File: src/rtl/bcd_pkg.sv
// Shared constants, state encoding and digit helper for the serial BCD subtractor.
package bcd_pkg;

    localparam int DIGIT_W  = 4;
    localparam int BCD_MAX  = 9;
    localparam int BCD_BASE = 10;

    typedef enum logic [1:0] {
        IDLE,
        SUB,
        COMP,
        FIN
    } state_t;

    // True when a 4-bit nibble is a legal BCD digit (0..9).
    function automatic logic isBcdDigit(input logic [DIGIT_W-1:0] v);
        return (v <= DIGIT_W'(BCD_MAX));
    endfunction

endpackage

File: src/rtl/bcd_digit_sub.sv
// Single-digit BCD subtractor: diff = a - b - borrowIn, wrapped into 0..9 with
// a borrow out. The top reuses it for the ten's-complement pass as 0 - d - borrow,
// where "no borrow" plays the role of the complement carry.
module bcd_digit_sub
    import bcd_pkg::*;
(
    input  logic [DIGIT_W-1:0] i_a,
    input  logic [DIGIT_W-1:0] i_b,
    input  logic               i_borrow,
    output logic [DIGIT_W-1:0] o_diff,
    output logic               o_borrow
);

    logic [DIGIT_W:0] w_raw;

    // Subtract in one extra bit so the sign tells us whether to add the base back.
    always_comb begin
        w_raw = {1'b0, i_a} - {1'b0, i_b} - {{DIGIT_W{1'b0}}, i_borrow};
        if (w_raw[DIGIT_W]) begin
            o_diff   = w_raw[DIGIT_W-1:0] + DIGIT_W'(BCD_BASE);
            o_borrow = 1'b1;
        end else begin
            o_diff   = w_raw[DIGIT_W-1:0];
            o_borrow = 1'b0;
        end
    end

endmodule

File: src/rtl/bcd_serial_subtractor.sv
// Digit-serial BCD subtractor producing |A-B| with a sign flag.
// One digit per cycle LSD first; a second pass ten's-complements the result when
// the subtraction borrowed out. Optional input validation is enabled by defining
// the macro BCD_INPUT_CHECK_EN (undefined by default: ERR is tied low).
module bcd_serial_subtractor
    import bcd_pkg::*;
#(
    parameter int DIGITS = 4
) (
    input  logic                    i_clk,
    input  logic                    i_rst_n,
    input  logic                    i_start,
    input  logic [4*DIGITS-1:0]     i_a,
    input  logic [4*DIGITS-1:0]     i_b,
    output logic                    o_busy,
    output logic                    o_done,
    output logic [4*DIGITS-1:0]     o_d,
    output logic                    o_neg,
    output logic                    o_err
);

    localparam int W     = DIGIT_W * DIGITS;
    localparam int IDX_W = $clog2(DIGITS + 1);
    localparam logic [IDX_W-1:0] LAST_IDX = IDX_W'(DIGITS - 1);

    state_t             r_state;
    logic [W-1:0]       r_a;
    logic [W-1:0]       r_b;
    logic [W-1:0]       r_res;
    logic [W-1:0]       r_d;
    logic               r_borrow;
    logic               r_busy;
    logic               r_done;
    logic               r_neg;
    logic [IDX_W-1:0]   r_idx;

    logic [DIGIT_W-1:0] w_opA;
    logic [DIGIT_W-1:0] w_opB;
    logic [DIGIT_W-1:0] w_diff;
    logic               w_bout;
    logic [W-1:0]       w_resNext;

    // SUB feeds the low operand digits; COMP feeds 0 - (low result digit).
    always_comb begin
        w_opA = r_a[DIGIT_W-1:0];
        w_opB = r_b[DIGIT_W-1:0];
        if (r_state == COMP) begin
            w_opA = '0;
            w_opB = r_res[DIGIT_W-1:0];
        end
    end

    bcd_digit_sub u_digit (
        .i_a      (w_opA),
        .i_b      (w_opB),
        .i_borrow (r_borrow),
        .o_diff   (w_diff),
        .o_borrow (w_bout)
    );

    // New digit enters the result at the top; after DIGITS shifts digit 0 sits at the bottom.
    if (DIGITS == 1) begin : g_single
        assign w_resNext = w_diff;
    end else begin : g_multi
        assign w_resNext = {w_diff, r_res[W-1:DIGIT_W]};
    end

`ifdef BCD_INPUT_CHECK_EN
    logic r_bad;
    logic r_err;
    logic w_inBad;

    // Flag any non-BCD nibble on the operands being accepted.
    always_comb begin
        w_inBad = 1'b0;
        for (int i = 0; i < DIGITS; i++) begin
            if (!isBcdDigit(i_a[i*DIGIT_W +: DIGIT_W]) || !isBcdDigit(i_b[i*DIGIT_W +: DIGIT_W])) begin
                w_inBad = 1'b1;
            end
        end
    end

    assign o_err = r_err;
`else
    assign o_err = 1'b0;
`endif

    // Control FSM plus operand/result shift registers and registered outputs.
    always_ff @(posedge i_clk) begin
        if (!i_rst_n) begin
            r_state  <= IDLE;
            r_a      <= '0;
            r_b      <= '0;
            r_res    <= '0;
            r_borrow <= 1'b0;
            r_idx    <= '0;
            r_busy   <= 1'b0;
            r_done   <= 1'b0;
            r_d      <= '0;
            r_neg    <= 1'b0;
`ifdef BCD_INPUT_CHECK_EN
            r_bad    <= 1'b0;
            r_err    <= 1'b0;
`endif
        end else begin
            case (r_state)
                IDLE: begin
                    r_done <= 1'b0;
                    if (i_start) begin
                        r_a      <= i_a;
                        r_b      <= i_b;
                        r_res    <= '0;
                        r_borrow <= 1'b0;
                        r_idx    <= '0;
                        r_busy   <= 1'b1;
                        r_state  <= SUB;
`ifdef BCD_INPUT_CHECK_EN
                        r_bad    <= w_inBad;
`endif
                    end
                end
                SUB: begin
                    r_a   <= r_a >> DIGIT_W;
                    r_b   <= r_b >> DIGIT_W;
                    r_res <= w_resNext;
                    if (r_idx == LAST_IDX) begin
                        r_idx    <= '0;
                        r_borrow <= 1'b0;
`ifdef BCD_INPUT_CHECK_EN
                        if (r_bad) begin
                            r_state <= FIN;
                            r_done  <= 1'b1;
                            r_d     <= '0;
                            r_neg   <= 1'b0;
                            r_err   <= 1'b1;
                        end else
`endif
                        if (w_bout) begin
                            r_state <= COMP;
                        end else begin
                            r_state <= FIN;
                            r_done  <= 1'b1;
                            r_d     <= w_resNext;
                            r_neg   <= 1'b0;
`ifdef BCD_INPUT_CHECK_EN
                            r_err   <= 1'b0;
`endif
                        end
                    end else begin
                        r_idx    <= r_idx + IDX_W'(1);
                        r_borrow <= w_bout;
                    end
                end
                COMP: begin
                    r_res <= w_resNext;
                    if (r_idx == LAST_IDX) begin
                        r_idx    <= '0;
                        r_borrow <= 1'b0;
                        r_state  <= FIN;
                        r_done   <= 1'b1;
                        r_d      <= w_resNext;
                        r_neg    <= 1'b1;
`ifdef BCD_INPUT_CHECK_EN
                        r_err    <= 1'b0;
`endif
                    end else begin
                        r_idx    <= r_idx + IDX_W'(1);
                        r_borrow <= w_bout;
                    end
                end
                FIN: begin
                    r_done  <= 1'b0;
                    r_busy  <= 1'b0;
                    r_state <= IDLE;
                end
                default: begin
                    r_state <= IDLE;
                end
            endcase
        end
    end

    assign o_busy = r_busy;
    assign o_done = r_done;
    assign o_d    = r_d;
    assign o_neg  = r_neg;

endmodule

File: config.mk
export PLATFORM = asap7
export DESIGN_NAME = bcd_serial_subtractor
export DESIGN_NICKNAME = d
export VERILOG_FILES = /design/src/rtl/bcd_pkg.sv /design/src/rtl/bcd_digit_sub.sv /design/src/rtl/bcd_serial_subtractor.sv
export SDC_FILE = /design/constraint.sdc
export NUM_CORES = 1
export LEC_CHECK = 0
export ABC_AREA = 1
export ABC_CLOCK_PERIOD_IN_PS = 410
export BUFFER_PORTS_ARGS = -buffer_cell BUFx3_ASAP7_75t_R
export CAP_MARGIN = 10
export CORE_ASPECT_RATIO = 1.2
export CORE_UTILIZATION = 50
export CORNER = BC
export CTS_CLUSTER_DIAMETER = 50
export DETAILED_ROUTE_END_ITERATION = 16
export PLACE_DENSITY = 0.73
export SYNTH_ARGS = -nofsm -noshare
export SYNTH_HDL_FRONTEND = slang
export SYNTH_HIERARCHICAL = 1
export SYNTH_MINIMUM_KEEP_SIZE = 0
export SYNTH_SLANG_ARGS = --single-unit
File: constraint.sdc
# times in ps, capacitances in fF
create_clock -name i_clk -period 410 [get_ports i_clk]
set_clock_uncertainty 15 [all_clocks]
set_input_delay 123 -clock i_clk [delete_from_list [all_inputs] [get_ports i_clk]]
set_output_delay 123 -clock i_clk [all_outputs]
set_load 1 [all_outputs]
File: asap7_excerpts/config.mk
# Some lines of asap7/config.mk
# A value set with ?= is a default, which the design's own settings replace.
export DONT_USE_CELLS          = *x1p*_ASAP7* *xp*_ASAP7*
export DONT_USE_CELLS          += SDF* ICG*
export MIN_ROUTING_LAYER       ?= M2
export MIN_CLK_ROUTING_LAYER   ?= M4
export MAX_ROUTING_LAYER       ?= M7
File: asap7_excerpts/tech.lef
# Some lines of asap7/lef/asap7_tech_1x_201209.lef
LAYER M2
  TYPE ROUTING ;
  DIRECTION HORIZONTAL ;
  WIDTH 0.018 ;
  PITCH 0.045 0.036 ;
END M2
LAYER M3
  TYPE ROUTING ;
  DIRECTION VERTICAL ;
  PITCH 0.036 ;
  WIDTH 0.018 ;
END M3
LAYER M4
  TYPE ROUTING ;
  DIRECTION HORIZONTAL ;
  PITCH 0.048 ;
  WIDTH 0.024 ;
END M4
LAYER M5
  TYPE ROUTING ;
  DIRECTION VERTICAL ;
  PITCH 0.048 ;
  WIDTH 0.024 ;
END M5
LAYER M6
  TYPE ROUTING ;
  DIRECTION HORIZONTAL ;
  PITCH 0.064 ;
  WIDTH 0.032 ;
END M6
LAYER M7
  TYPE ROUTING ;
  DIRECTION VERTICAL ;
  PITCH 0.064 ;
  WIDTH 0.032 ;
  TYPE ROUTING ;
  DIRECTION VERTICAL ;
END M7
# Some lines of asap7/lef/asap7sc7p5t_28_R_1x_220121a.lef
SITE asap7sc7p5t
  CLASS CORE ;
  SIZE 0.054 BY 0.270 ;
END asap7sc7p5t
File: asap7_excerpts/setRC.tcl
# Some lines of asap7/setRC.tcl
# Resistance in kohm and capacitance in fF, per um of wire. Final timing uses extracted values instead.
set_layer_rc -layer M2 -resistance 4.62311E-02 -capacitance 1.84542E-01
set_layer_rc -layer M3 -resistance 3.63251E-02 -capacitance 1.53955E-01
set_layer_rc -layer M4 -resistance 2.03083E-02 -capacitance 1.89434E-01
set_layer_rc -layer M5 -resistance 1.93005E-02 -capacitance 1.71593E-01
set_layer_rc -layer M6 -resistance 1.18619E-02 -capacitance 1.76146E-01
set_layer_rc -layer M7 -resistance 1.25311E-02 -capacitance 1.47030E-01
set_wire_rc -signal -resistance 3.23151E-02 -capacitance 1.73323E-01
set_wire_rc -clock -resistance 5.13971E-02 -capacitance 1.44549E-01
File: asap7_excerpts/cells.lib
/* Parts of the Liberty data used for synthesis and timing (excerpt, values as in the source).
   Cells: for some kinds of gate, the type with the most total area after synthesis of the first
   run. It also covers part of the worst setup path after layout of the first run. Delay tables are
   given for some arcs of that path, cut to the rows and columns near its slews and loads. Of an
   arc's conditions, only those that set its delay on the path are kept. Units and nominal
   conditions, the same in each file, are given once. Other cells, attributes and tables are
   omitted. */
/* asap7/lib/NLDM/asap7sc7p5t_AO_RVT_FF_nldm_211120.lib.gz */
library (asap7sc7p5t_AO_RVT_FF_nldm_211120) {
  delay_model : table_lookup;
  capacitive_load_unit (1,ff);
  leakage_power_unit : "1pW";
  time_unit : "1ps";
  voltage_unit : "1V";
  input_threshold_pct_fall : 50;
  input_threshold_pct_rise : 50;
  nom_temperature : 0;
  nom_voltage : 0.77;
  output_threshold_pct_fall : 50;
  output_threshold_pct_rise : 50;
  slew_lower_threshold_pct_fall : 10;
  slew_lower_threshold_pct_rise : 10;
  slew_upper_threshold_pct_fall : 90;
  slew_upper_threshold_pct_rise : 90;
  operating_conditions (PVT_0P77V_0C) {
    process : 1;
    temperature : 0;
    voltage : 0.77;
  }
  lu_table_template (delay_template_7x7_x1) {
    variable_1 : input_net_transition;
    variable_2 : total_output_net_capacitance;
  }
  cell (AO21x1_ASAP7_75t_R) {
    area : 0.08748;
    pin (Y) {
      direction : output;
      function : "(A1 * A2) + (B)";
      timing () {
        related_pin : "B";
        timing_sense : positive_unate;
        timing_type : combinational;
        when : "(!A1 * A2)";
        cell_fall (delay_template_7x7_x1) {
          index_1 ("10, 20");
          index_2 ("0.72, 1.44, 2.88");
          values ( \
            "16.1007, 18.2854, 22.0666", \
            "18.1893, 20.3957, 24.1997" \
          );
        }
      }
    }
    pin (A1) {
      direction : input;
      capacitance : 0.620008;
    }
    pin (A2) {
      direction : input;
      capacitance : 0.634173;
    }
    pin (B) {
      direction : input;
      capacitance : 0.634463;
    }
  }
  cell (AOI211x1_ASAP7_75t_R) {
    area : 0.17496;
    leakage_power () {
      value : 49.4074;
    }
    pin (Y) {
      direction : output;
      function : "(!A1 * !B * !C) + (!A2 * !B * !C)";
    }
    pin (A1) {
      direction : input;
      capacitance : 0.91577;
    }
    pin (A2) {
      direction : input;
      capacitance : 0.997;
    }
    pin (B) {
      direction : input;
      capacitance : 0.975073;
    }
    pin (C) {
      direction : input;
      capacitance : 1.05968;
    }
  }
}
/* asap7/lib/NLDM/asap7sc7p5t_INVBUF_RVT_FF_nldm_220122.lib.gz */
library (asap7sc7p5t_INVBUF_RVT_FF_nldm_211120) {
  lu_table_template (delay_template_7x7_x1) {
    variable_1 : input_net_transition;
    variable_2 : total_output_net_capacitance;
  }
  cell (INVx1_ASAP7_75t_R) {
    area : 0.04374;
    leakage_power () {
      value : 32.6162;
    }
    pin (Y) {
      direction : output;
      function : "!A";
    }
    pin (A) {
      direction : input;
      capacitance : 0.683716;
    }
  }
  cell (INVx4_ASAP7_75t_R) {
    area : 0.08748;
    pin (Y) {
      direction : output;
      function : "!A";
      timing () {
        related_pin : "A";
        timing_sense : negative_unate;
        timing_type : combinational;
        cell_fall (delay_template_7x7_x1) {
          index_1 ("20, 40");
          index_2 ("2.88, 5.76");
          values ( \
            "7.1301, 9.94438", \
            "8.92144, 12.7233" \
          );
        }
      }
    }
    pin (A) {
      direction : input;
      capacitance : 2.5933;
    }
  }
}
/* asap7/lib/NLDM/asap7sc7p5t_OA_RVT_FF_nldm_211120.lib.gz */
library (asap7sc7p5t_OA_RVT_FF_nldm_211120) {
  lu_table_template (delay_template_7x7_x1) {
    variable_1 : input_net_transition;
    variable_2 : total_output_net_capacitance;
  }
  cell (OAI21x1_ASAP7_75t_R) {
    area : 0.11664;
    pin (Y) {
      direction : output;
      function : "(!A1 * !A2) + (!B)";
      timing () {
        related_pin : "A1";
        timing_sense : negative_unate;
        timing_type : combinational;
        cell_fall (delay_template_7x7_x1) {
          index_1 ("10, 20");
          index_2 ("5.76, 11.52");
          values ( \
            "17.0461, 28.5725", \
            "18.9553, 30.5535" \
          );
        }
      }
    }
    pin (A1) {
      direction : input;
      capacitance : 1.23921;
    }
    pin (A2) {
      direction : input;
      capacitance : 1.07892;
    }
    pin (B) {
      direction : input;
      capacitance : 1.37889;
    }
  }
}
/* asap7/lib/NLDM/asap7sc7p5t_SIMPLE_RVT_FF_nldm_211120.lib.gz */
library (asap7sc7p5t_SIMPLE_RVT_FF_nldm_250407) {
  lu_table_template (delay_template_7x7) {
    variable_1 : input_net_transition;
    variable_2 : total_output_net_capacitance;
  }
  cell (FAx1_ASAP7_75t_R) {
    area : 0.20412;
    pin (CON) {
      direction : output;
      function : "(!A * !B) + (!A * !CI) + (!B * !CI)";
      timing () {
        related_pin : "CI";
        timing_sense : negative_unate;
        timing_type : combinational;
        when : "(A * !B)";
        cell_fall (delay_template_7x7) {
          index_1 ("10, 20, 40, 80");
          index_2 ("0.72, 1.44, 2.88");
          values ( \
            "12.4386, 15.5025, 21.48", \
            "15.3452, 18.5059, 24.4997", \
            "19.2568, 23.4233, 30.4684", \
            "24.2047, 29.6151, 38.8998" \
          );
        }
      }
    }
    pin (SN) {
      direction : output;
      function : "(A * B * !CI) + (A * !B * CI) + (!A * B * CI) + (!A * !B * !CI)";
    }
    pin (A) {
      direction : input;
      capacitance : 2.04328;
    }
    pin (B) {
      direction : input;
      capacitance : 2.24198;
    }
    pin (CI) {
      direction : input;
      capacitance : 1.65129;
    }
  }
  cell (NAND2x2_ASAP7_75t_R) {
    area : 0.1458;
    pin (Y) {
      direction : output;
      function : "(!A) + (!B)";
      timing () {
        related_pin : "A";
        timing_sense : negative_unate;
        timing_type : combinational;
        cell_rise (delay_template_7x7) {
          index_1 ("20, 40");
          index_2 ("2.88, 5.76");
          values ( \
            "14.6549, 18.7669", \
            "19.5022, 24.8643" \
          );
        }
      }
    }
    pin (A) {
      direction : input;
      capacitance : 2.09909;
    }
    pin (B) {
      direction : input;
      capacitance : 2.22176;
    }
  }
  cell (NAND3x1_ASAP7_75t_R) {
    area : 0.16038;
    cell_leakage_power : 109.163;
    leakage_power () {
      value : 109.163;
    }
    pin (Y) {
      direction : output;
      function : "(!A) + (!B) + (!C)";
    }
    pin (A) {
      direction : input;
      capacitance : 1.42068;
    }
    pin (B) {
      direction : input;
      capacitance : 1.38196;
    }
    pin (C) {
      direction : input;
      capacitance : 1.33341;
    }
  }
  cell (NOR2x1_ASAP7_75t_R) {
    area : 0.08748;
    cell_leakage_power : 45.8729;
    leakage_power () {
      value : 45.8729;
    }
    pin (Y) {
      direction : output;
      function : "(!A * !B)";
      timing () {
        related_pin : "B";
        timing_sense : negative_unate;
        timing_type : combinational;
        cell_fall (delay_template_7x7) {
          index_1 ("40, 80, 160");
          index_2 ("0.72, 1.44");
          values ( \
            "11.1162, 14.5169", \
            "14.1667, 18.6409", \
            "18.2503, 24.149" \
          );
        }
      }
    }
    pin (A) {
      direction : input;
      capacitance : 1.08944;
    }
    pin (B) {
      direction : input;
      capacitance : 1.10419;
    }
  }
}
/* asap7/lib/NLDM/asap7sc7p5t_SEQ_RVT_FF_nldm_220123.lib */
library (asap7sc7p5t_SEQ_RVT_FF_nldm_220123) {
  lu_table_template (delay_template_7x7) {
    variable_1 : input_net_transition;
    variable_2 : total_output_net_capacitance;
  }
  cell (DFFHQNx1_ASAP7_75t_R) {
    area : 0.2916;
    leakage_power () {
      value : 150.698;
    }
    pin (QN) {
      direction : output;
      function : "IQN";
      timing () {
        related_pin : "CLK";
        timing_sense : non_unate;
        timing_type : rising_edge;
        cell_rise (delay_template_7x7) {
          index_1 ("10, 20");
          index_2 ("11.52, 23.04, 46.08");
          values ( \
            "69.1807, 99.5755, 159.863", \
            "71.7458, 102.15, 162.447" \
          );
        }
      }
    }
    pin (CLK) {
      direction : input;
      capacitance : 0.52201;
    }
    pin (D) {
      direction : input;
      capacitance : 0.62135;
    }
    ff (IQN,IQNN) {
      clocked_on : "CLK";
      next_state : "!D";
    }
  }
}
; ---- Cells and area after synthesis of the first run, for the excerpt's cell types
[synth_cell_usage]
columns = cell, count, area_um2
row1 = DFFHQNx1, 73, 21.287
row2 = NOR2x1, 68, 5.949
row3 = AOI211x1, 24, 4.199
row4 = AO21x1, 35, 3.062
row5 = INVx1, 56, 2.449
row6 = NAND3x1, 15, 2.406
row7 = OAI21x1, 20, 2.333
row8 = NAND2x2, 3, 0.437
row9 = FAx1, 2, 0.408
row10 = INVx4, 1, 0.087
row11 = other types (21), 132, 14.872
row12 = total, 429, 57.489

; ---- Worst setup path after layout of the first run, arc by arc
; With extracted wires. A load is pins plus wire; the timer also models wire resistance, so a delay can differ from the table's value at that load.
[layout_launch]
kind = register -> register
launch_clock_arrival_ps = 46.3
[layout_path_arcs]
columns = cell, pins, edge_in_out, wire_delay_in_ps, input_slew_ps, fanout, load_fF, arc_delay_ps
row1 = DFFHQNx1, CLK to QN, rise to rise, 0.0, 17.9, 6, 11.63, 71.2
row2 = INVx8, A to Y, rise to fall, 0.7, 77.7, 10, 9.27, 13.9
row3 = NOR2x1, B to Y, fall to rise, 0.4, 21.4, 10, 9.52, 33.4
row4 = NOR2x1, B to Y, rise to fall, 1.0, 61.1, 1, 0.72, 12.7
row5 = AO21x1, B to Y, fall to fall, 0.1, 15.0, 1, 2.29, 21.5
row6 = FAx1, B to CON, fall to rise, 0.1, 15.9, 1, 1.75, 23.5
row7 = FAx1, CI to CON, rise to fall, 0.1, 35.5, 2, 2.11, 25.4
row8 = AOI21x1, B to Y, fall to rise, 0.2, 33.8, 1, 1.29, 16.0
row9 = OAI21x1, A1 to Y, rise to fall, 0.1, 18.8, 5, 7.15, 21.3
row10 = NAND2x2, A to Y, fall to rise, 0.5, 37.2, 2, 5.54, 23.5
row11 = INVx4, A to Y, rise to fall, 0.2, 27.6, 2, 3.36, 8.2
row12 = NOR2x2, A to Y, fall to rise, 0.2, 10.5, 18, 27.90, 38.4
row13 = NAND3x1, A to Y, rise to fall, 9.2, 96.3, 1, 1.12, 12.7
row14 = AOI21x1, A2 to Y, fall to rise, 0.0, 22.2, 1, 0.75, 11.0
[layout_capture]
arrival_ps = 391.8
required_ps = 430.3
slack_ps = 38.5

==> flow_summary.yaml, run 1 <==
power_and_ir_drop:
  max_vdd_drop_mv: 4.36
  switchingPower_uw: 243
  internal_power_uw: 534
  cellPowerDensity_nw_per_um2: 11900
  leakage_nw: 37.6
  seqPwrFrac: 0.401
  share_of_total_power_in_the_clock_network: 0.340
  power.share.switching: 0.313
  power.share.combinational: 0.259
clocking:
  total_cts_buffers: 9
  cts.repair.resized: 0
  number_of_buffers_inserted_by_hold_repair_at_cts: 0
  postCtsSetupRepairBufs: 0
  clock-sinks: 73
  clock_tree.root_cell: "BUFx4"
  ctsHtreeMaxLevel: 3
  tritoncts: "built"
  clock_path_buffers: 2
  clock_pin_slew_on_the_worst_setup_and_hold_paths_ps: 19
  clk-insertion-delay-late_ps: 47
synthesis:
  postSynthRegisterBits: 73
  post-synth-top-count-cell: "DFFHQNx1"
  yosys-top-cells-area: "DFFHQNx1 37%, NOR2x1 10%, AOI211x1 7.3%"
  synth_sequential_area_ratio: 0.370
  post_synth_xor_area_fraction: 0.0195
  synth.yosys.warnings: 33
  unique_masters_post_synth: 31
  synth-compound-area-share: 0.270
  synthCells: 429
  mean_syn_cell_area_um2: 0.134
  asyncSetResetFlopFracSynth: 0
  ys_dominant_reg_cell: "DFFHQNx1"
  synth_top_area_frac: 0.370
  synth_comb_area_leader: "compound AO/OA/AOI/OAI gates"
  simple_gate_fraction_of_synth_area: 0.231
  synthDominantAreaCellType: "DFFHQNx1"
  syn_nets: 466
  synthAdderAreaFrac: 0.00938
  post_synth_most_frequent_cells: "73 x DFFHQNx1, 68 x NOR2x1, 56 x INVx1"
  mappedNetlistArea_um2: 57.5
final_layout:
  layout_nets: 509
  postLayoutCoreUtil: 0.578
  num-fill-cells: 601
  finish.instance_area_um2: 65.2
  num_antenna_cells: 0
  layout_area_growth_over_synthesis_pct: 13.4
  finalNonFillerCells: 563
  drive_above_1_share: 0.224
floorplan:
  core-area_um2: 113
  num_io_pins: 55
  die_width_um: 11.8
  effective_utilization_at_floorplan: 0.509
  placement_rows: 43
  die-height_um: 13.7
  die-area_um2: 162
route:
  detail_route.iter0.violations: 80
  detailroute.via_count: 3457
  vias_per_cell: 6.14
  totalWireLength_um: 858
  post_detailed_route_count_of_antenna_violating_nets: 0
  routedWlPerCell_um: 1.52
  route.detailed.drc: 0
  first_pass_iters: 2
outcome:
  result_of_the_run: "finished clean"
placed_design:
  hpwl_um: 652
  detailed_place.area_um2: 62.6
  portBuffers: 53
  finalWeightedCongestion: 0.535
  place_inst: 547
critical_path:
  worst_ep_arrival_time_ps: 392
  cp-end-kind: "register"
  startpoint_type: "register"
  setup.worst_path.class: "register to register"
  worstPathMaxFanout: 18
  cp_data_required_time_ps: 430
sta:
  finalCritPeriodShare: 0.906
  timing.final.setup_violations: 0
  clock.fmax_ghz: 2.69
  post-route-min-period_ps: 372
  rsz_0062_raised_after_global_routing: "false"
  hold_slack_ps: 19.1
  slew_headroom: 0.648
  finalSetupTns_ps: 0
  tightest_slew_ps: 113
  final-hold-violation-count: 0
  report.final.slew_viol_count: 0
grt:
  grt_util_m3: 0.144
  grt.m4_usage: 0.0292
  grt_util_all_layers: 0.0706
  global_route.usage.m2: 0.145
  grt-busiest-layer: "M2"
  grt-ovfl-total: 0
  grt_max_degree: 41
  grt_pass1_wl_um: 1510
  first_global_vias: 3442
hold_path:
  worstHoldPathType: "register to register"
job:
  drv_cap: 0
-- cell families after synthesis --
| kind of cell | Yosys count |
|---|---|
| AND/OR/NAND/NOR | 130 |
| AO/OA/AOI/OAI | 125 |
| buffers and inverters | 90 |
| flip-flops | 73 |
| XOR/XNOR | 7 |
| adder cells (fa/ha/maj) | 3 |
| other | 1 |
-- cells in the final DEF (no fill, tap or decap), drive strengths merged --
cell type and n:
OAI21 20, FA 2, TIELO 1, AOI22 8, OAI22 13, DFFHQN 73
OR2 1, XOR2 7, AOI21 22, NAND3 17, MAJ 1, NAND2 30
AO21 35, NOR2 72, OA21 3, BUF 74, AND3 8, AOI211 24
INV 64, AND2 2
-- metal layers --
metal	vias to the layer above	routed length, um
M1	1474	-
M2	1828	324
M3	127	435
M4	28	67
M5	0	30
M6	0	0
M7	-	0
-- per-stage QoR --
stage	worst slack, ps	power, mW
floorplan	60.7	0.509
finish	38.5	0.776
global route	17.0	0.798
global placement	44.8	0.522
detailed placement	40.2	0.524
CTS	39.0	0.779
-- power by group through the flow --
stage | logic, mW | clock network, mW | registers, mW
after floorplan | 0.191 | 0 | 0.318
after global placement | 0.201 | 0 | 0.321
after detailed placement | 0.202 | 0 | 0.321
after CTS | 0.203 | 0.265 | 0.311
after global routing | 0.212 | 0.274 | 0.312
final | 0.201 | 0.264 | 0.311
-- state kept, by name, summed over array words and instances, names as in the netlist --
signal,flops
o_busy,1
o_d,16
o_done,1
o_neg,1
r_a,16
r_b,16
r_borrow,1
r_idx,3
r_res,16
r_state,2
-- worst max-delay path, stage by stage (launching register included) --
cell,delay [ps]
DFFHQNx1,71
INVx8,14
NOR2x1,33
NOR2x1,13
AO21x1,22
FAx1,24
FAx1,25
AOI21x1,16
OAI21x1,21
NAND2x2,24
INVx4,8
NOR2x2,38
NAND3x1,13
AOI21x1,11
-- cell type report --
class / count / area, um2 / share of cell area
Timing Repair Buffer: 60 / 5.31 / 0.0814
Inverter: 62 / 2.96 / 0.0454
Multi-Input combinational cell: 265 / 30.5 / 0.468
Tap cell: 86 / 2.51 / 0.0385
Clock inverter: 2 / 0.219 / 0.00335
Sequential cell: 73 / 21.3 / 0.327
Clock buffer: 14 / 2.38 / 0.0365
Tie cell: 1 / 0.0437 / 0.000671
-- final timing paths --
path              start       end  slack (ps)  cells after the start
max reg2reg  r_state[0]    o_d[7]          38                     13
min            r_res[7]  r_res[3]          19                      1
max          r_state[0]    o_d[7]          38                     13
min reg2reg    r_res[7]  r_res[3]          19                      1
(Power assumes the default switching activity.)
==> inputs of run 2 (changes only) <==
CORE_UTILIZATION = 43   (was 50)
PLACE_DENSITY = 0.68   (was 0.73)
==> flow_summary.yaml, run 2 (same netlist as run 1, synthesis figures left out) <==
outcome:
  result_of_the_run: "finished clean"
power_and_ir_drop:
  max_vdd_drop_mv: 3.45
  leakage_nw: 36.6
  cellPowerDensity_nw_per_um2: 10900
critical_path:
  crit_slowest_cell: "DFFHQNx1"
  timing.critical_path.cells: "INVx8 -> NOR2x1 -> BUFx3 -> NOR2x1 -> INVx1 -> FAx1 -> FAx1 -> AOI21x1 -> OAI21x1 -> NAND2x2 -> INVx4 -> NOR2x2 -> NAND3x1 -> AOI21x1"
  critical_path.n_buffers_inverters: 4
  worstPathMaxFanout: 18
  cp_slowest_stage_delay_ps: 68
  startpoint_type: "register"
  cp-end-kind: "register"
  setup.worst_path.class: "register to register"
  worst_ep_arrival_time_ps: 392
  cp_data_required_time_ps: 429
  timing.critical_path.max_delay_family: "simple AND/OR/NAND/NOR gates"
floorplan:
  die-height_um: 14.7
  die-area_um2: 184
  num_io_pins: 55
  placement_rows: 46
  effective_utilization_at_floorplan: 0.442
  die_width_um: 12.6
  core-area_um2: 130
clocking:
  clock-sinks: 73
  clk-insertion-delay-late_ps: 46
  ctsHtreeMaxLevel: 3
  clock_pin_slew_on_the_worst_setup_and_hold_paths_ps: 18
  postCtsSetupRepairBufs: 0
  number_of_buffers_inserted_by_hold_repair_at_cts: 0
  tritoncts: "built"
  clock_path_buffers: 2
  total_cts_buffers: 9
  cts.repair.resized: 0
  clock_tree.root_cell: "BUFx4"
sta:
  tightest_slew_ps: 114
  clock.fmax_ghz: 2.68
  rsz_0062_raised_after_global_routing: "false"
  report.final.slew_viol_count: 0
  finalSetupTns_ps: 0
  final-hold-violation-count: 0
  timing.final.setup_violations: 0
  slew_headroom: 0.643
  post-route-min-period_ps: 373
  finalCritPeriodShare: 0.909
final_layout:
  num_antenna_cells: 0
  num-fill-cells: 676
  top_library_cells_by_usage_in_the_layout_fill_and_taps_aside: "73 x DFFHQNx1, 68 x NOR2x1, 58 x BUFx3"
  drive_above_1_share: 0.223
  finalNonFillerCells: 568
  layout_area_growth_over_synthesis_pct: 12.1
  layout_nets: 508
  final_common_cell: "DFFHQNx1"
  postLayoutCoreUtil: 0.495
grt:
  grt_util_all_layers: 0.0627
  first_global_vias: 3398
  grt-ovfl-total: 0
  grt_max_degree: 41
  grt_pass1_wl_um: 1530
placed_design:
  hpwl_um: 655
  portBuffers: 53
  finalWeightedCongestion: 0.545
  place_inst: 552
route:
  first_pass_iters: 6
  detailroute.via_count: 3439
  post_detailed_route_count_of_antenna_violating_nets: 0
  vias_per_cell: 6.05
  detail_route.iter0.violations: 73
  totalWireLength_um: 882
  routedWlPerCell_um: 1.55
  route.detailed.drc: 0
hold_path:
  worstHoldPathType: "register to register"
job:
  drv_cap: 0
-- run 2: changes by cell type in the layout (fill, tap and decap cells not counted), sizes merged --
cell,before,now
BUF,74,71
INV,64,66
-- run 2: worst paths after layout --
path,slack [ps],cells after the start,endpoint,startpoint
worst min register to register,18,1,r_res[2],r_res[6]
worst max-delay path,37,14,o_d[2],r_state[0]
worst min-delay path,18,1,r_res[2],r_res[6]
worst max register to register,37,14,o_d[2],r_state[0]
-- run 2: power by group --
part	switching, mW	leakage [nW]	internal [mW]	total [mW]
Sequential	0.0137	11.9	0.298	0.311
Combinational	0.125	23.3	0.0761	0.201
Clock	0.0972	1.38	0.0932	0.190
Total	0.236	36.6	0.467	0.703
-- run 2: area by class of cell --
class | instances | area (um2) | share of cell area
Timing Repair Buffer | 59 | 5.22 | 0.0810
Tie cell | 1 | 0.0437 | 0.000679
Multi-Input combinational cell | 265 | 30.5 | 0.473
Clock buffer | 12 | 1.46 | 0.0226
Clock inverter | 4 | 0.292 | 0.00453
Inverter | 62 | 2.96 | 0.0459
Tap cell | 92 | 2.68 | 0.0416
Sequential cell | 73 | 21.3 | 0.330
-- run 2: worst reg2reg max path, delay by kind of cell, from the launching register on --
kind                     cells  stage delay [ps]
buffers and inverters        4               64
adder cells (fa/ha/maj)      2               47
AND/OR/NAND/NOR              5              119
flip-flops                   1               68
AO/OA/AOI/OAI                3               48
-- run 2: per-stage QoR --
stage	hold slack [ps]	cell area (um2)	setup slack [ps]	total power, mW
2_1_floorplan	18.4	57.5	60.7	0.509
3_3_place_gp	20.1	62.7	44.7	0.523
3_5_place_dp	20.3	62.7	39.0	0.524
4_1_cts	18.3	64.4	40.1	0.707
5_1_grt	18.5	64.4	22.6	0.725
6_report	18.2	64.4	37.3	0.703
-- run 2: per-layer routing --
metal / up-vias / global-route usage / wire length (um)
M3: 108 / 0.121 / 426
M1: 1472 / - / -
M2: 1833 / 0.137 / 364
M4: 26 / 0.0250 / 62
M5: 0 / 0.0237 / 30
M6: 0 / 0 / 0
M7: - / 0 / 0
==> inputs of run 3 (changes only) <==
GPL_TIMING_DRIVEN = 0   (was unset)
==> flow_summary.yaml, run 3 (same netlist as run 1, synthesis figures left out) <==
hold_path:
  worstHoldPathType: "register to register"
  worst_hold_path.num_cells: 1
  hold_path.startpoint: "r_res[5]"
  hold_path_end: "r_res[1]"
sta:
  slew_headroom: 0.757
  finalWorstSetupSlack_ps: 31.7
  finalCritPeriodShare: 0.923
  rsz_0062_raised_after_global_routing: "false"
  report.final.slew_viol_count: 0
  final-hold-violation-count: 0
  clock.fmax_ghz: 2.64
  post-route-min-period_ps: 378
  tightest_slew_ps: 77.8
  timing.final.setup_violations: 0
  finalSetupTns_ps: 0
final_layout:
  layout_nets: 529
  drive_above_1_share: 0.250
  num_antenna_cells: 0
  layout_area_growth_over_synthesis_pct: 15.8
  final_common_cell: "DFFHQNx1"
  top_library_cells_by_usage_in_the_layout_fill_and_taps_aside: "73 x DFFHQNx1, 68 x NOR2x1, 63 x BUFx3"
route:
  totalWireLength_um: 950
  detail_route.iter0.violations: 81
  detailroute.via_count: 3495
  routedWlPerCell_um: 1.62
  first_pass_iters: 4
  post_detailed_route_count_of_antenna_violating_nets: 0
  route.detailed.drc: 0
  vias_per_cell: 5.94
critical_path:
  cp_data_required_time_ps: 430
  r2r_slack_ps: 32
  worst_ep_arrival_time_ps: 399
  startpoint_type: "register"
  cp_slowest_stage_delay_ps: 52
  worstPathMaxFanout: 10
  setup.worst_path.class: "register to register"
  crit_slowest_cell: "DFFHQNx1"
  cp-end-kind: "register"
  reg2reg_from: "r_state[1]"
  timing.critical_path.cells: "BUFx3 -> NOR2x1 -> BUFx2 -> AO21x1 -> FAx1 -> FAx1 -> AOI21x1 -> OAI21x1 -> NAND2x2 -> INVx4 -> NOR2x2 -> BUFx12f -> NAND3x1 -> AOI21x1"
  timing.rr.end: "o_d[2]"
  reg2regPathDepth: 14
grt:
  grt_pass1_wl_um: 1640
  grt_util_all_layers: 0.0681
  grt_max_degree: 13
  first_global_vias: 3649
  grt-ovfl-total: 0
clocking:
  ctsHtreeMaxLevel: 3
  number_of_buffers_inserted_by_hold_repair_at_cts: 0
  clock_tree.root_cell: "BUFx4"
  postCtsSetupRepairBufs: 0
  tritoncts: "built"
  clock_pin_slew_on_the_worst_setup_and_hold_paths_ps: 19
  cts.repair.resized: 0
  clk-insertion-delay-late_ps: 47
  total_cts_buffers: 9
  clock_path_buffers: 2
  clock-sinks: 73
floorplan:
  core-area_um2: 130
  die_width_um: 12.6
  placement_rows: 46
  effective_utilization_at_floorplan: 0.442
  die-height_um: 14.7
  die-area_um2: 184
  num_io_pins: 55
placed_design:
  hpwl_um: 773
  worst_slack_placed_ps: 35.8
  portBuffers: 52
  finalWeightedCongestion: 0.533
job:
  drv_cap: 0
power_and_ir_drop:
  max_vdd_drop_mv: 3.71
  cellPowerDensity_nw_per_um2: 11000
  power.total_uw: 734
  leakage_nw: 38.7
outcome:
  result_of_the_run: "finished clean"
## run 3: cell types whose count changed in the layout (fill, tap and decap cells not counted), moves of 2 or more
cell    delta
INVx3      -2
BUFx2      +9
BUFx3      +5
BUFx4f     +3
BUFx6f     +2
## run 3: how the worst max path moves through the flow
stage | startpoint | slack (ps) | to | cells after the start
floorplan | r_state[1] | 61 | o_done | 13
CTS | r_state[1] | 33 | o_d[2] | 14
detailed placement | r_state[1] | 36 | o_d[2] | 14
finish | r_state[1] | 32 | o_d[2] | 14
global route | r_state[1] | 13 | o_d[6] | 14
global placement | r_state[1] | 37 | o_d[2] | 14
## run 3: power breakdown
part | switching [mW] | internal, mW | total [mW]
sequential | 0.0113 | 0.298 | 0.309
clock | 0.0988 | 0.106 | 0.205
combinational | 0.133 | 0.0865 | 0.220
total | 0.243 | 0.490 | 0.734
## run 3: layout make-up
| class | count | area [um2] |
|---|---|---|
| Inverter | 62 | 2.95 |
| Fill cell | 670 | 63.5 |
| Clock buffer | 12 | 1.62 |
| Tap cell | 92 | 2.68 |
| Clock inverter | 3 | 0.248 |
| Buffer | 28 | 2.74 |
| Multi-Input combinational cell | 265 | 30.5 |
| Sequential cell | 73 | 21.3 |
| Timing Repair Buffer | 52 | 4.55 |
| Tie cell | 1 | 0.0437 |
## run 3: per-stage QoR
stage	std cells	util	instance area [um2]	hold WS, ps
after global routing	588	0.512	66.6	20.4
after global placement	573	0.497	64.7	19.8
final	588	0.512	66.6	18.1
after detailed placement	573	0.497	64.7	20.5
after CTS	588	0.512	66.6	18.9
after floorplan	429	-	57.5	18.4
## run 3: metal layers
layer,routed length [um],global-route usage,up-vias
M6,0,0,0
M5,29,0.0232,0
M2,368,0.136,1839
M7,0,0,-
M4,61,0.0246,29
M3,490,0.146,114
M1,-,-,1513
## run 3: critical path: cells and delay by family (launching register included)
family	cells	cell delay, ps
DFF	1	52
AOI/OAI and AO/OA	4	72
buffers and inverters	4	89
and+or+nand+nor	4	79
adders and majority gates	2	50
